**config.mk**
```make
export PLATFORM = ihp-sg13g2
export DESIGN_NAME = alu_result_stage
export DESIGN_NICKNAME = d
export VERILOG_FILES = /design/src/rtl/alu_pkg.sv /design/src/rtl/alu_result_fifo.sv /design/src/rtl/alu_result_stage.sv
export SDC_FILE = /design/constraint.sdc
export NUM_CORES = 1
export LEC_CHECK = 0
export BUFFER_PORTS_ARGS = -buffer_cell sg13g2_buf_2
export CAP_MARGIN = 10
export CORE_UTILIZATION = 55
export CTS_CLUSTER_SIZE = 7
export DETAILED_ROUTE_END_ITERATION = 7
export HOLD_SLACK_MARGIN = 0.08
export MAX_ROUTING_LAYER = Metal4
export PLACE_DENSITY = 0.8
export SLEW_MARGIN = 20
export SYNTH_ARGS = -nofsm -noshare
export SYNTH_HDL_FRONTEND = slang
export SYNTH_HIERARCHICAL = 1
export SYNTH_SLANG_ARGS = --single-unit
```
**constraint.sdc**
```tcl
create_clock -name clk -period 1.7 [get_ports clk]
set_clock_uncertainty 0.2 [all_clocks]
set_input_delay 0.085 -clock clk [delete_from_list [all_inputs] [get_ports clk]]
set_output_delay 0.085 -clock clk [all_outputs]
set_load 0.005 [all_outputs]
```
**src/rtl/alu_pkg.sv**
```systemverilog
// Shared ALU definitions: select codes, default datapath width and the
// legality check used by both the result mux and the result stage.
package alu_pkg;

    // Default result datapath width
    localparam int ALU_DATA_W = 32;

    // Legal ALU select codes, named by operation
    localparam logic [3:0] ALU_SEL_ADD = 4'b0000;
    localparam logic [3:0] ALU_SEL_SUB = 4'b0001;
    localparam logic [3:0] ALU_SEL_AND = 4'b0010;
    localparam logic [3:0] ALU_SEL_OR  = 4'b0101;
    localparam logic [3:0] ALU_SEL_XOR = 4'b0110;
    localparam logic [3:0] ALU_SEL_SLL = 4'b0111;
    localparam logic [3:0] ALU_SEL_SRL = 4'b1000;
    localparam logic [3:0] ALU_SEL_SRA = 4'b1001;
    localparam logic [3:0] ALU_SEL_SLT = 4'b1011;

    // Status flags stored alongside every buffered result
    typedef struct packed {
        logic illegal;
        logic neg;
        logic zero;
    } alu_flags_t;

    // Returns 1 when sel is one of the nine codes the mux implements
    function automatic logic is_legal_select(input logic [3:0] sel);
        logic legal_s;
        case (sel)
            ALU_SEL_ADD, ALU_SEL_SUB, ALU_SEL_AND,
            ALU_SEL_OR,  ALU_SEL_XOR, ALU_SEL_SLL,
            ALU_SEL_SRL, ALU_SEL_SRA, ALU_SEL_SLT: legal_s = 1'b1;
            default:                                legal_s = 1'b0;
        endcase
        return legal_s;
    endfunction

endpackage

```
**src/rtl/alu_result_fifo.sv**
```systemverilog
// Two-entry circular FIFO with valid/ready handshake. All outputs are
// registered: in_ready and out_valid are derived from the next occupancy,
// and the head data is captured into its own register so it holds its
// last value once the buffer drains.
module alu_result_fifo
    import alu_pkg::*;
#(
    parameter int WIDTH = 39,
    parameter int DEPTH = 2   // pointers are 1 bit wide: only 2 is supported
) (
    input  logic             clk,
    input  logic             rst_n,
    input  logic             in_valid_i,
    output logic             in_ready_o,
    input  logic [WIDTH-1:0] in_data_i,
    output logic             out_valid_o,
    input  logic             out_ready_i,
    output logic [WIDTH-1:0] out_data_o
);

    localparam logic [1:0] DEPTH_C = 2'(DEPTH);

    logic [WIDTH-1:0] mem_q [2];
    logic [WIDTH-1:0] mem_d [2];
    logic             wr_ptr_q, wr_ptr_d;
    logic             rd_ptr_q, rd_ptr_d;
    logic [1:0]       count_q, count_d;
    logic [WIDTH-1:0] out_data_q, out_data_d;
    logic             out_valid_q, out_valid_d;
    logic             in_ready_q, in_ready_d;
    logic             push_s;
    logic             pop_s;

    // Next-state computation for storage, pointers, occupancy and outputs
    always_comb begin
        push_s   = in_valid_i && in_ready_q;
        pop_s    = out_valid_q && out_ready_i;
        mem_d    = mem_q;
        wr_ptr_d = wr_ptr_q;
        rd_ptr_d = rd_ptr_q;

        if (push_s) begin
            mem_d[wr_ptr_q] = in_data_i;
            wr_ptr_d        = ~wr_ptr_q;     // 1 -> 0 wrap
        end else begin
            wr_ptr_d = wr_ptr_q;
        end

        if (pop_s) begin
            rd_ptr_d = ~rd_ptr_q;
        end else begin
            rd_ptr_d = rd_ptr_q;
        end

        case ({push_s, pop_s})
            2'b10:   count_d = count_q + 2'd1;
            2'b01:   count_d = count_q - 2'd1;
            default: count_d = count_q;      // idle, or push+pop at occupancy 1
        endcase

        // Head follows the next read pointer; hold the last head when empty
        if (count_d != 2'd0) begin
            out_data_d = mem_d[rd_ptr_d];
        end else begin
            out_data_d = out_data_q;
        end

        out_valid_d = (count_d != 2'd0);
        in_ready_d  = (count_d < DEPTH_C);
    end

    // State registers; reset discards all entries asynchronously
    always_ff @(posedge clk or negedge rst_n) begin
        if (!rst_n) begin
            for (int i = 0; i < 2; i++) begin
                mem_q[i] <= '0;
            end
            wr_ptr_q    <= 1'b0;
            rd_ptr_q    <= 1'b0;
            count_q     <= 2'd0;
            out_data_q  <= '0;
            out_valid_q <= 1'b0;
            in_ready_q  <= 1'b1;
        end else begin
            mem_q       <= mem_d;
            wr_ptr_q    <= wr_ptr_d;
            rd_ptr_q    <= rd_ptr_d;
            count_q     <= count_d;
            out_data_q  <= out_data_d;
            out_valid_q <= out_valid_d;
            in_ready_q  <= in_ready_d;
        end
    end

    assign in_ready_o  = in_ready_q;
    assign out_valid_o = out_valid_q;
    assign out_data_o  = out_data_q;

endmodule

```
**src/rtl/alu_result_stage.sv**
```systemverilog
// Registered output stage behind the ALU result mux. Classifies each
// incoming select code, computes zero/negative flags at push time,
// sanitises illegal results to zero, counts illegal pushes and buffers
// entries in a two-entry FIFO so a stalled consumer loses nothing.
module alu_result_stage
    import alu_pkg::*;
#(
    parameter int DATA_W = ALU_DATA_W,
    parameter int DEPTH  = 2,
    parameter int ERR_W  = 8
) (
    input  logic              clk,
    input  logic              rst_n,
    input  logic              in_valid,
    output logic              in_ready,
    input  logic [3:0]        in_select,
    input  logic [DATA_W-1:0] in_result,
    output logic              out_valid,
    input  logic              out_ready,
    output logic [DATA_W-1:0] out_result,
    output logic [3:0]        out_select,
    output logic              out_zero,
    output logic              out_neg,
    output logic              out_illegal,
    output logic [ERR_W-1:0]  err_count
);

    localparam int         ENTRY_W = DATA_W + 4 + 3;
    localparam logic [ERR_W-1:0] ERR_MAX = {ERR_W{1'b1}};
    localparam logic [ERR_W-1:0] ERR_ONE = {{(ERR_W-1){1'b0}}, 1'b1};

    logic               legal_s;
    logic [DATA_W-1:0]  store_result_s;
    alu_flags_t         in_flags_s;
    logic [ENTRY_W-1:0] in_entry_s;
    logic [ENTRY_W-1:0] out_entry_s;
    alu_flags_t         out_flags_s;
    logic               fifo_ready_s;
    logic               fifo_valid_s;
    logic               push_s;
    logic [ERR_W-1:0]   err_count_q, err_count_d;

    // Classify the incoming entry; illegal results never carry mux data
    always_comb begin
        legal_s = is_legal_select(in_select);
        if (legal_s) begin
            store_result_s     = in_result;
            in_flags_s.zero    = (in_result == {DATA_W{1'b0}});
            in_flags_s.neg     = in_result[DATA_W-1];
            in_flags_s.illegal = 1'b0;
        end else begin
            store_result_s     = {DATA_W{1'b0}};
            in_flags_s.zero    = 1'b0;
            in_flags_s.neg     = 1'b0;
            in_flags_s.illegal = 1'b1;
        end
        in_entry_s = {in_flags_s, in_select, store_result_s};
    end

    alu_result_fifo #(
        .WIDTH (ENTRY_W),
        .DEPTH (DEPTH)
    ) u_fifo (
        .clk         (clk),
        .rst_n       (rst_n),
        .in_valid_i  (in_valid),
        .in_ready_o  (fifo_ready_s),
        .in_data_i   (in_entry_s),
        .out_valid_o (fifo_valid_s),
        .out_ready_i (out_ready),
        .out_data_o  (out_entry_s)
    );

    // Saturating count of illegal entries actually accepted
    always_comb begin
        push_s = in_valid && fifo_ready_s;
        if (push_s && !legal_s && (err_count_q != ERR_MAX)) begin
            err_count_d = err_count_q + ERR_ONE;
        end else begin
            err_count_d = err_count_q;
        end
    end

    // Illegal-entry counter register
    always_ff @(posedge clk or negedge rst_n) begin
        if (!rst_n) begin
            err_count_q <= {ERR_W{1'b0}};
        end else begin
            err_count_q <= err_count_d;
        end
    end

    assign out_flags_s = out_entry_s[ENTRY_W-1 -: 3];
    assign out_select  = out_entry_s[DATA_W +: 4];
    assign out_result  = out_entry_s[DATA_W-1:0];
    assign out_zero    = out_flags_s.zero;
    assign out_neg     = out_flags_s.neg;
    assign out_illegal = out_flags_s.illegal;
    assign out_valid   = fifo_valid_s;
    assign in_ready    = fifo_ready_s;
    assign err_count   = err_count_q;

endmodule

```
Yosys cells after proc, flatten, opt, wreduce, memory -nomap -nowiden
Memory sizes are Yosys's and may differ from the RTL's.
Cells that the tools add are included.
{"block": "totals", "mem_bits_ro": 16, "regBits": 131, "word_cells": 43, "mem_count": 1, "out_inout_bits": 49, "input_bits": 40}
{"name": "(no name shown)", "depth": 16, "width": 1, "rd": 1, "rd_clocked_by_memory_dff": 0, "wr": 0, "line": "alu_pkg.sv:29", "rtl": "case (sel)"}
{"block": "classes", "reduce_logical": 8, "eq_ne": 3, "bitwise": 4, "addsub": 3, "muxes": 11, "magnitude_cmp": 4}
{"operator": "$mux 39", "count": 4}
{"operator": "$bwmux 78", "count": 1}
{"operator": "$mux 78", "count": 1}
{"operator": "$demux 39 s1", "count": 1}
{"operator": "$logic_not 32->1", "count": 1}
{"operator": "$mux 32", "count": 1}
{"operator": "$add 8x1->8 const B", "count": 1}
{"operator": "$ne 8x8->1 const B", "count": 1}
{"operator": "$logic_and 1x1->1", "count": 5}
{"operator": "$ge 2x2->1 const B", "count": 2}
{"operator": "$not 1->2", "count": 2}
{"operator": "$pmux 2 s2", "count": 1}
{"operator": "$mux 3", "count": 1}
{"operator": "$add 2x1->2 const B", "count": 1}
{"operator": "$eq 2x1->1 const B", "count": 1}
{"operator": "$eq 2x2->1 const B", "count": 1}
{"operator": "$lt 2x1->1 const B", "count": 1}
{"operator": "$lt 2x2->1 const B", "count": 1}
{"operator": "$not 1->1", "count": 2}
{"operator": "$reduce_bool 2->1", "count": 1}
{"operator": "$sub 2x1->2 const B", "count": 1}
{"operator": "$logic_not 1->1", "count": 1}
{"operator": "$mux 1", "count": 1}

Depth between registers and ports, before layout
Gate-level depths: netlist (run 1).
{"block": "depth", "word_depth": 10, "mapped_depth": 8, "ltp_nobuf": 6}

Hierarchy
The synthesis (run 1) kept the hierarchy.
{"mod": "alu_result_fifo", "seq_area_each_um2": 6025.6, "instances": 1, "area_per_inst_um2": 9356.9, "cells_each": 314}
{"mod": "alu_result_stage", "seq_area_each_um2": 391.9, "instances": 1, "area_per_inst_um2": 1163.0, "cells_each": 86}

Worst setup path before layout (run 1)
Ideal clock, no wire load.
{"block": "synth_timing", "kind": "reg2reg", "start": "register u_fifo.in_ready_q, in the netlist u_fifo/in_ready_o", "end": "register u_fifo.out_data_q[38], in the netlist u_fifo/out_data_o[38]", "synth_period_minus_slack_ns": 1.399, "setup_ns": 0.122, "required_ns": 1.378, "slack_ns": 0.301, "stages_incl_launch_ff": 8, "arrival_ns": 1.077, "n_path_buf": 2, "path_cell_list": "dfrbpq_1 nor2b_2 nor2b_2 buf_8 buf_16 mux2_2 mux2_1 mux2_1"}
{"item": "start: declaration", "line": "alu_result_fifo.sv:30", "rtl": "logic in_ready_q, in_ready_d;"}
{"item": "start signal: assignment", "line": "alu_result_fifo.sv:91", "rtl": "in_ready_q <= in_ready_d;"}
{"item": "end signal: assignment", "line": "alu_result_fifo.sv:89", "rtl": "out_data_q <= out_data_d;"}
{"item": "end: declaration", "line": "alu_result_fifo.sv:28", "rtl": "logic [WIDTH-1:0] out_data_q, out_data_d;"}

==> impl_metrics.yaml, run 1 <==
run_status:
  status: "complete, but fails checks"
  violations: "fanout limit"
setup_path:
  r2r-start: "u_fifo/in_ready_o$_DFF_PN1_"
  cp-end-kind: "flop"
  setup.worst_path.start: "u_fifo/in_ready_o$_DFF_PN1_"
  cp.required_ns: 1.81
  r2r_slack_ns: 0.11
  worst_setup_path_start_kind: "flop"
  arrival_ns: 1.70
  crit_fanout: 7
  r2r-end: "u_fifo/mem_q[74]$_DFF_PN0_"
  crit_type: "flop to flop"
  reg2reg_depth: 5
  endpoint: "u_fifo/mem_q[74]$_DFF_PN0_"
timing:
  slew_viol_final: 0
  layout_setup_ws_ns: 0.113
  period_needed_ns: 1.59
  setup_viol: 0
  fmax_ghz: 0.630
  setup-tns-final_ns: 0
  finalCritPeriodShare_pct: 93.4
  drv_fanout: 1
  rsz0062_at_grt: "false"
  tightest_slew_ns: 0.250
  hold_viol_final: 0
  relSlewSlack_pct: 90.0
grt:
  grt-ovfl-total: 0
  grt_pass1_vias: 4446
  grt_max_degree: 17
  grt_usage_pct: 12.1
  antenna_found_initial: 0
  grt_pass1_wl_um: 30200
cells_and_area:
  final_cell_mix: "dfrbpq_1 (131), mux2_1 (130), buf_2 (100)"
  final_common_cell: "dfrbpq_1"
  syn_to_final_growth_pct: 25.6
  final_layout_size_suffix_gt1_share_pct: 30.4
  finalNetCount: 665
  fin_util_pct: 70.5
  antennaDiodeCount: 0
synth:
  ys.flop_type: "dfrbpq_1"
  synth.distinct_cells: 28
  synthSimpleGateAreaFrac_pct: 6.35
  synth_top_area_cell: "dfrbpq_1"
  yosys_register_bits: 131
  synth_compound_area_share_pct: 0.672
  mappedNetlistArea_mm2: 0.0105
  synthesis.nets: 440
  synth_top_cell_area_share_pct: 61.0
  syn_avg_cell_area_um2: 26.3
  yosys_warnings: 4
  synth_xor_xnor_area_share_pct: 1.52
  synth_comb_area_leader: "multiplexers"
  ys_top_cells_by_area: "dfrbpq_1 (61%), mux2_1 (22%), mux2_2 (5.1%)"
  ys_seq_area_share_pct: 61.0
  synthCells: 400
  synthMuxAreaShare_pct: 27.5
clock_tree:
  clkLatencyLatePin_ns: 0.43
  htree_levels: 5
  clk_pin_slew_ns: 0.04
  cts-resized-gates: 0
  cts_tree: "done"
  cts_buffers: 49
  cts_root_buf: "buf_4"
  clk_path_buf_depth: 3
  clkSinkCount: 131
routing:
  ant_nets: 0
  wl_um: 19000
  vias: 3888
  firstDrtPassIters: 4
  remaining_drc_errors: 0
  detail_route.vias_per_cell: 6.21
  drt-initial-drc-count: 166
  drt-wirelength-per-cell_um: 30.3
die:
  core-area_mm2: 0.0187
  die_y_um: 173
  dieArea_mm2: 0.0300
  ios: 89
  initial_utilization_pct: 56.1
  n_tap_cell: 0
  dieWidth_um: 173
  rows: 36
place:
  finalWeightedCongestion: 0.660
  portBuffers: 88
  dp_hpwl_um: 13200
  dp_slack_ns: 0.152
hold_path:
  hold_path.class: "flop to flop"
power_and_ir_drop:
  fin_total_pwr_mw: 12.6
  p_leak_nw: 464
  powerDensity_mw_per_mm2: 956
  ir_drop_uv: 10600
flow_run:
  maxCapViolations: 0
flip-flops by register name, summed over array words and instances (netlist names):
register	flops
err_count	8
u_fifo/in_ready_o	1
u_fifo/count_q	2
u_fifo/out_data_o	39
u_fifo/mem_q	78
u_fifo/rd_ptr_q	1
u_fifo/wr_ptr_q	1
u_fifo/out_valid_o	1
worst max-delay path: stages, from the launching register on:
cell and delay, ns:
dfrbpq_1 0.18, nor2b_2 0.14, nor2b_2 0.17, buf_1 0.17, mux2_2 0.22, dlygate4sd3_1 0.39
timing repair:
| action | in CTS | in global routing |
|---|---|---|
| hold buffers | 48 | 0 |
| hold endpoints to repair | 167 | 0 |
| setup buffers | 0 | 0 |
final cells by class:
type | count | area (um2)
clock buffer | 49 | 856
clock inverter | 3 | 16.3
fill | 767 | 5530
inverter | 4 | 21.8
multi-input combinational | 244 | 3800
sequential | 131 | 6420
timing repair buffer | 195 | 2110
worst min path at each step:
stage	startpoint	to	cells after the start
2_1_floorplan	rst_n	err_count[0]$_DFFE_PN0P_	0
3_3_place_gp	err_count[2]$_DFFE_PN0P_	err_count[2]$_DFFE_PN0P_	1
3_5_place_dp	err_count[2]$_DFFE_PN0P_	err_count[2]$_DFFE_PN0P_	1
4_1_cts	in_valid	u_fifo/wr_ptr_q$_DFFE_PN0P_	4
5_1_grt	in_valid	u_fifo/wr_ptr_q$_DFFE_PN0P_	4
6_report	err_count[2]$_DFFE_PN0P_	err_count[2]$_DFFE_PN0P_	1
Yosys cell counts, types with 5 or more instances:
library cell  number
buf_2              8
xor2_1             5
nor4_1             8
nand4_1            7
xnor2_1            6
buf_1              6
mux2_2            27
nor2b_1           33
mux2_1           130
dfrbpq_1         131
where the power goes:
group,switching (mW),internal (mW)
Combinational,1.37,2.39
Sequential,0.369,6.22
Clock,0.888,1.40
metal layers:
layer   GRT usage (%)  wire length (um)  vias up
Metal1              -                 -     1978
Metal2           22.3             10300     1865
Metal3           13.6              8420       45
Metal4              0               315        0
Metal5              -                 0        -
cell families (layout without fill, tap and decap cells):
family          after synthesis  count (layout)
compound gates                7               7
xor+xnor                     11              11
simple gates                 69              69
mux                         157             157
flops                       131             131
buf+inv                      25             251
metrics by stage:
step	cells	cell area [um2]	hold WS [ns]
floorplan	400	10500	-0.0180
global placement	526	11600	0.0851
detailed placement	526	11600	0.0972
CTS	626	13200	0.0999
global route	626	13200	0.101
finish	626	13200	0.107
Power figures use the tool's default switching activity.
==> run 2: changes to the inputs <==
--- a/config.mk
+++ b/config.mk
@@ -7,12 +7,14 @@
 export LEC_CHECK = 0
 export BUFFER_PORTS_ARGS = -buffer_cell sg13g2_buf_2
 export CAP_MARGIN = 10
-export CORE_UTILIZATION = 55
+export CELL_PAD_IN_SITES_DETAIL_PLACEMENT = 0
+export CELL_PAD_IN_SITES_GLOBAL_PLACEMENT = 2
+export CORE_UTILIZATION = 42
 export CTS_CLUSTER_SIZE = 7
 export DETAILED_ROUTE_END_ITERATION = 7
 export HOLD_SLACK_MARGIN = 0.08
 export MAX_ROUTING_LAYER = Metal4
-export PLACE_DENSITY = 0.8
+export PLACE_DENSITY = 0.89
 export SLEW_MARGIN = 20
 export SYNTH_ARGS = -nofsm -noshare
 export SYNTH_HDL_FRONTEND = slang
==> run 2 against run 1 <==
- core utilization down 14 points
- critical path type is now primary input to flop
- critical endpoint is now u_fifo/out_data_o[36]$_DFFE_PN0P_
- largest power group unchanged
- sequential share of layout area down 2.1 points
- die area up 24%
- critical path depth up 3
- design area up 4.5%
- global-route usage down 2.3 points
- fmax up 1.1%
- register-to-register slack better by 0.05 ns
- the run still ends with fanout limit unresolved
- wire length up 1.1%
- cell count down 0.80%
- sequential power about the same
==> impl_metrics.yaml, run 2 (same netlist as run 1, synthesis figures left out) <==
run_status:
  status: "complete, but fails checks"
  violations: "fanout limit"
power_and_ir_drop:
  p_leak_nw: 797
  clockPowerShare_pct: 27.3
  intPower_mw: 11.5
  power.switching_mw: 2.85
  seqPwrFrac_pct: 45.9
  power.share.switching_pct: 19.9
  combPwrFrac_pct: 26.8
  powerDensity_mw_per_mm2: 1040
  ir_drop_uv: 10300
routing:
  drt-wirelength-per-cell_um: 30.9
  wl_um: 19200
  drt-initial-drc-count: 121
  ant_nets: 0
  vias: 3785
  remaining_drc_errors: 0
  detail_route.vias_per_cell: 6.10
  firstDrtPassIters: 4
place:
  placed_area_mm2: 0.0116
  finalWeightedCongestion: 0.633
  dp_hpwl_um: 13600
  portBuffers: 88
setup_path:
  critPathTopFamily: "simple AND/OR/NAND/NOR gates"
  crit_slowest_cell: "dlygate4sd3_1"
  arrival_ns: 1.62
  crit_fanout: 2
  r2r_slack_ns: 0.16
  cp_common_cell: "mux2_1"
  cp-end-kind: "flop"
  worst_setup_path_start_kind: "primary input"
  cp_cell_sequence: "dlygate4sd3_1 > buf_2 > nor4_1 > nand4_1 > nor3_1 > mux2_2 > mux2_1 > mux2_1"
  critical_path_buf_inv_count: 2
  slowest_delay_ns: 0.36
  cp.required_ns: 1.75
  crit_type: "primary input to flop"
hold_path:
  hold_path.class: "flop to flop"
clock_tree:
  clk_pin_slew_ns: 0.02
  cts_setup_buffers: 0
  cts_buffers: 49
  htree_levels: 5
  clk_path_buf_depth: 3
  clkLatencyLatePin_ns: 0.36
  cts_tree: "done"
  clkSinkCount: 131
  cts_root_buf: "buf_8"
die:
  ios: 89
  dieArea_mm2: 0.0374
  dieWidth_um: 193
  core-area_mm2: 0.0245
  n_tap_cell: 0
  initial_utilization_pct: 43.0
  rows: 41
  die_y_um: 193
cells_and_area:
  largest_register_ff_count: 78
  syn_to_final_growth_pct: 31.3
  final_area_mm2: 0.0138
  final_layout_size_suffix_gt1_share_pct: 31.1
  antennaDiodeCount: 0
  final_common_cell: "dfrbpq_1"
  finalNetCount: 660
  final_cell_mix: "dfrbpq_1 (131), mux2_1 (130), buf_2 (97)"
  top_register: "u_fifo/mem_q"
flow_run:
  maxCapViolations: 0
grt:
  antenna_found_initial: 0
  grt_max_degree: 17
  grt_usage_pct: 9.84
  grt_pass1_wl_um: 30300
  grt_pass1_vias: 4466
  grt-ovfl-total: 0
timing:
  whs_ns: 0.0892
  setup_viol: 0
  relSlewSlack_pct: 88.3
  hold_viol_final: 0
  drv_fanout: 1
  period_needed_ns: 1.57
  fmax_ghz: 0.637
  setup-tns-final_ns: 0
  slew_viol_final: 0
  finalCritPeriodShare_pct: 92.4
  rsz0062_at_grt: "false"
  tightest_slew_ns: 0.292
-- run 2: changes by cell type in the layout (fill, tap and decap cells not counted) --
| cell | change |
|---|---|
| buf_4 | -28 |
| nor4_2 | +1 |
| dlygate4sd3_1 | -7 |
| buf_16 | +16 |
| buf_2 | -3 |
| buf_8 | +17 |
| nor4_1 | -1 |
-- run 2: cell type report --
type                    count  area, um2
clock buffers              49       1500
clock inverters             3       16.3
fillers                  1214      10700
inverters                   4       21.8
multi-input cells         244       3810
flip-flops and latches    131       6420
repair buffers            190       2040
-- run 2: per-layer routing --
metal	wire length [um]	vias up	share of wire, %	GRT usage (%)
Metal2	10200	1786	53	17.1
Metal3	8840	22	46	11.9
Metal5	0	-	0	-
Metal1	-	1977	-	-
Metal4	116	0	0.60	0
-- run 2: final timing paths --
| check | from | to | cells after the start |
|---|---|---|---|
| max | in_result[19] | u_fifo/out_data_o[36]$_DFFE_PN0P_ | 8 |
| min | err_count[2]$_DFFE_PN0P_ | err_count[2]$_DFFE_PN0P_ | 1 |
| max reg2reg | u_fifo/in_ready_o$_DFF_PN1_ | u_fifo/out_data_o[25]$_DFFE_PN0P_ | 7 |
| min reg2reg | err_count[2]$_DFFE_PN0P_ | err_count[2]$_DFFE_PN0P_ | 1 |
| max in group asynchronous | rst_n | u_fifo/out_data_o[10]$_DFFE_PN0P_ | 4 |
| min in group asynchronous | rst_n | u_fifo/out_data_o[4]$_DFFE_PN0P_ | 2 |
-- run 2: timing repair --
item / 4_1_cts / 5_1_grt
endpoints found under the hold margin: 161 / 0
endpoints found under the setup margin: 0 / 1
gates resized for setup: 0 / 1
hold buffers: 41 / 0
-- run 2: metrics by stage --
stage / worst slack, ns / instances / util, % / power, mW
after CTS: 0.0934 / 621 / 56.4 / 14.4
after detailed placement: 0.106 / 528 / 47.4 / 10.4
final: 0.130 / 621 / 56.4 / 14.3
after global routing: 0.0482 / 621 / 56.4 / 14.9
after floorplan: 0.301 / 400 / - / 9.26
after global placement: 0.135 / 528 / 47.4 / 10.3
-- run 2: power groups by stage --
stage / logic, mW / clock network, mW / registers [mW]
after floorplan: 2.74 / 0 / 6.52
after global placement: 3.69 / 0 / 6.60
after detailed placement: 3.75 / 0 / 6.62
after CTS: 3.90 / 3.95 / 6.59
after global routing: 4.17 / 4.10 / 6.67
final: 3.83 / 3.91 / 6.58
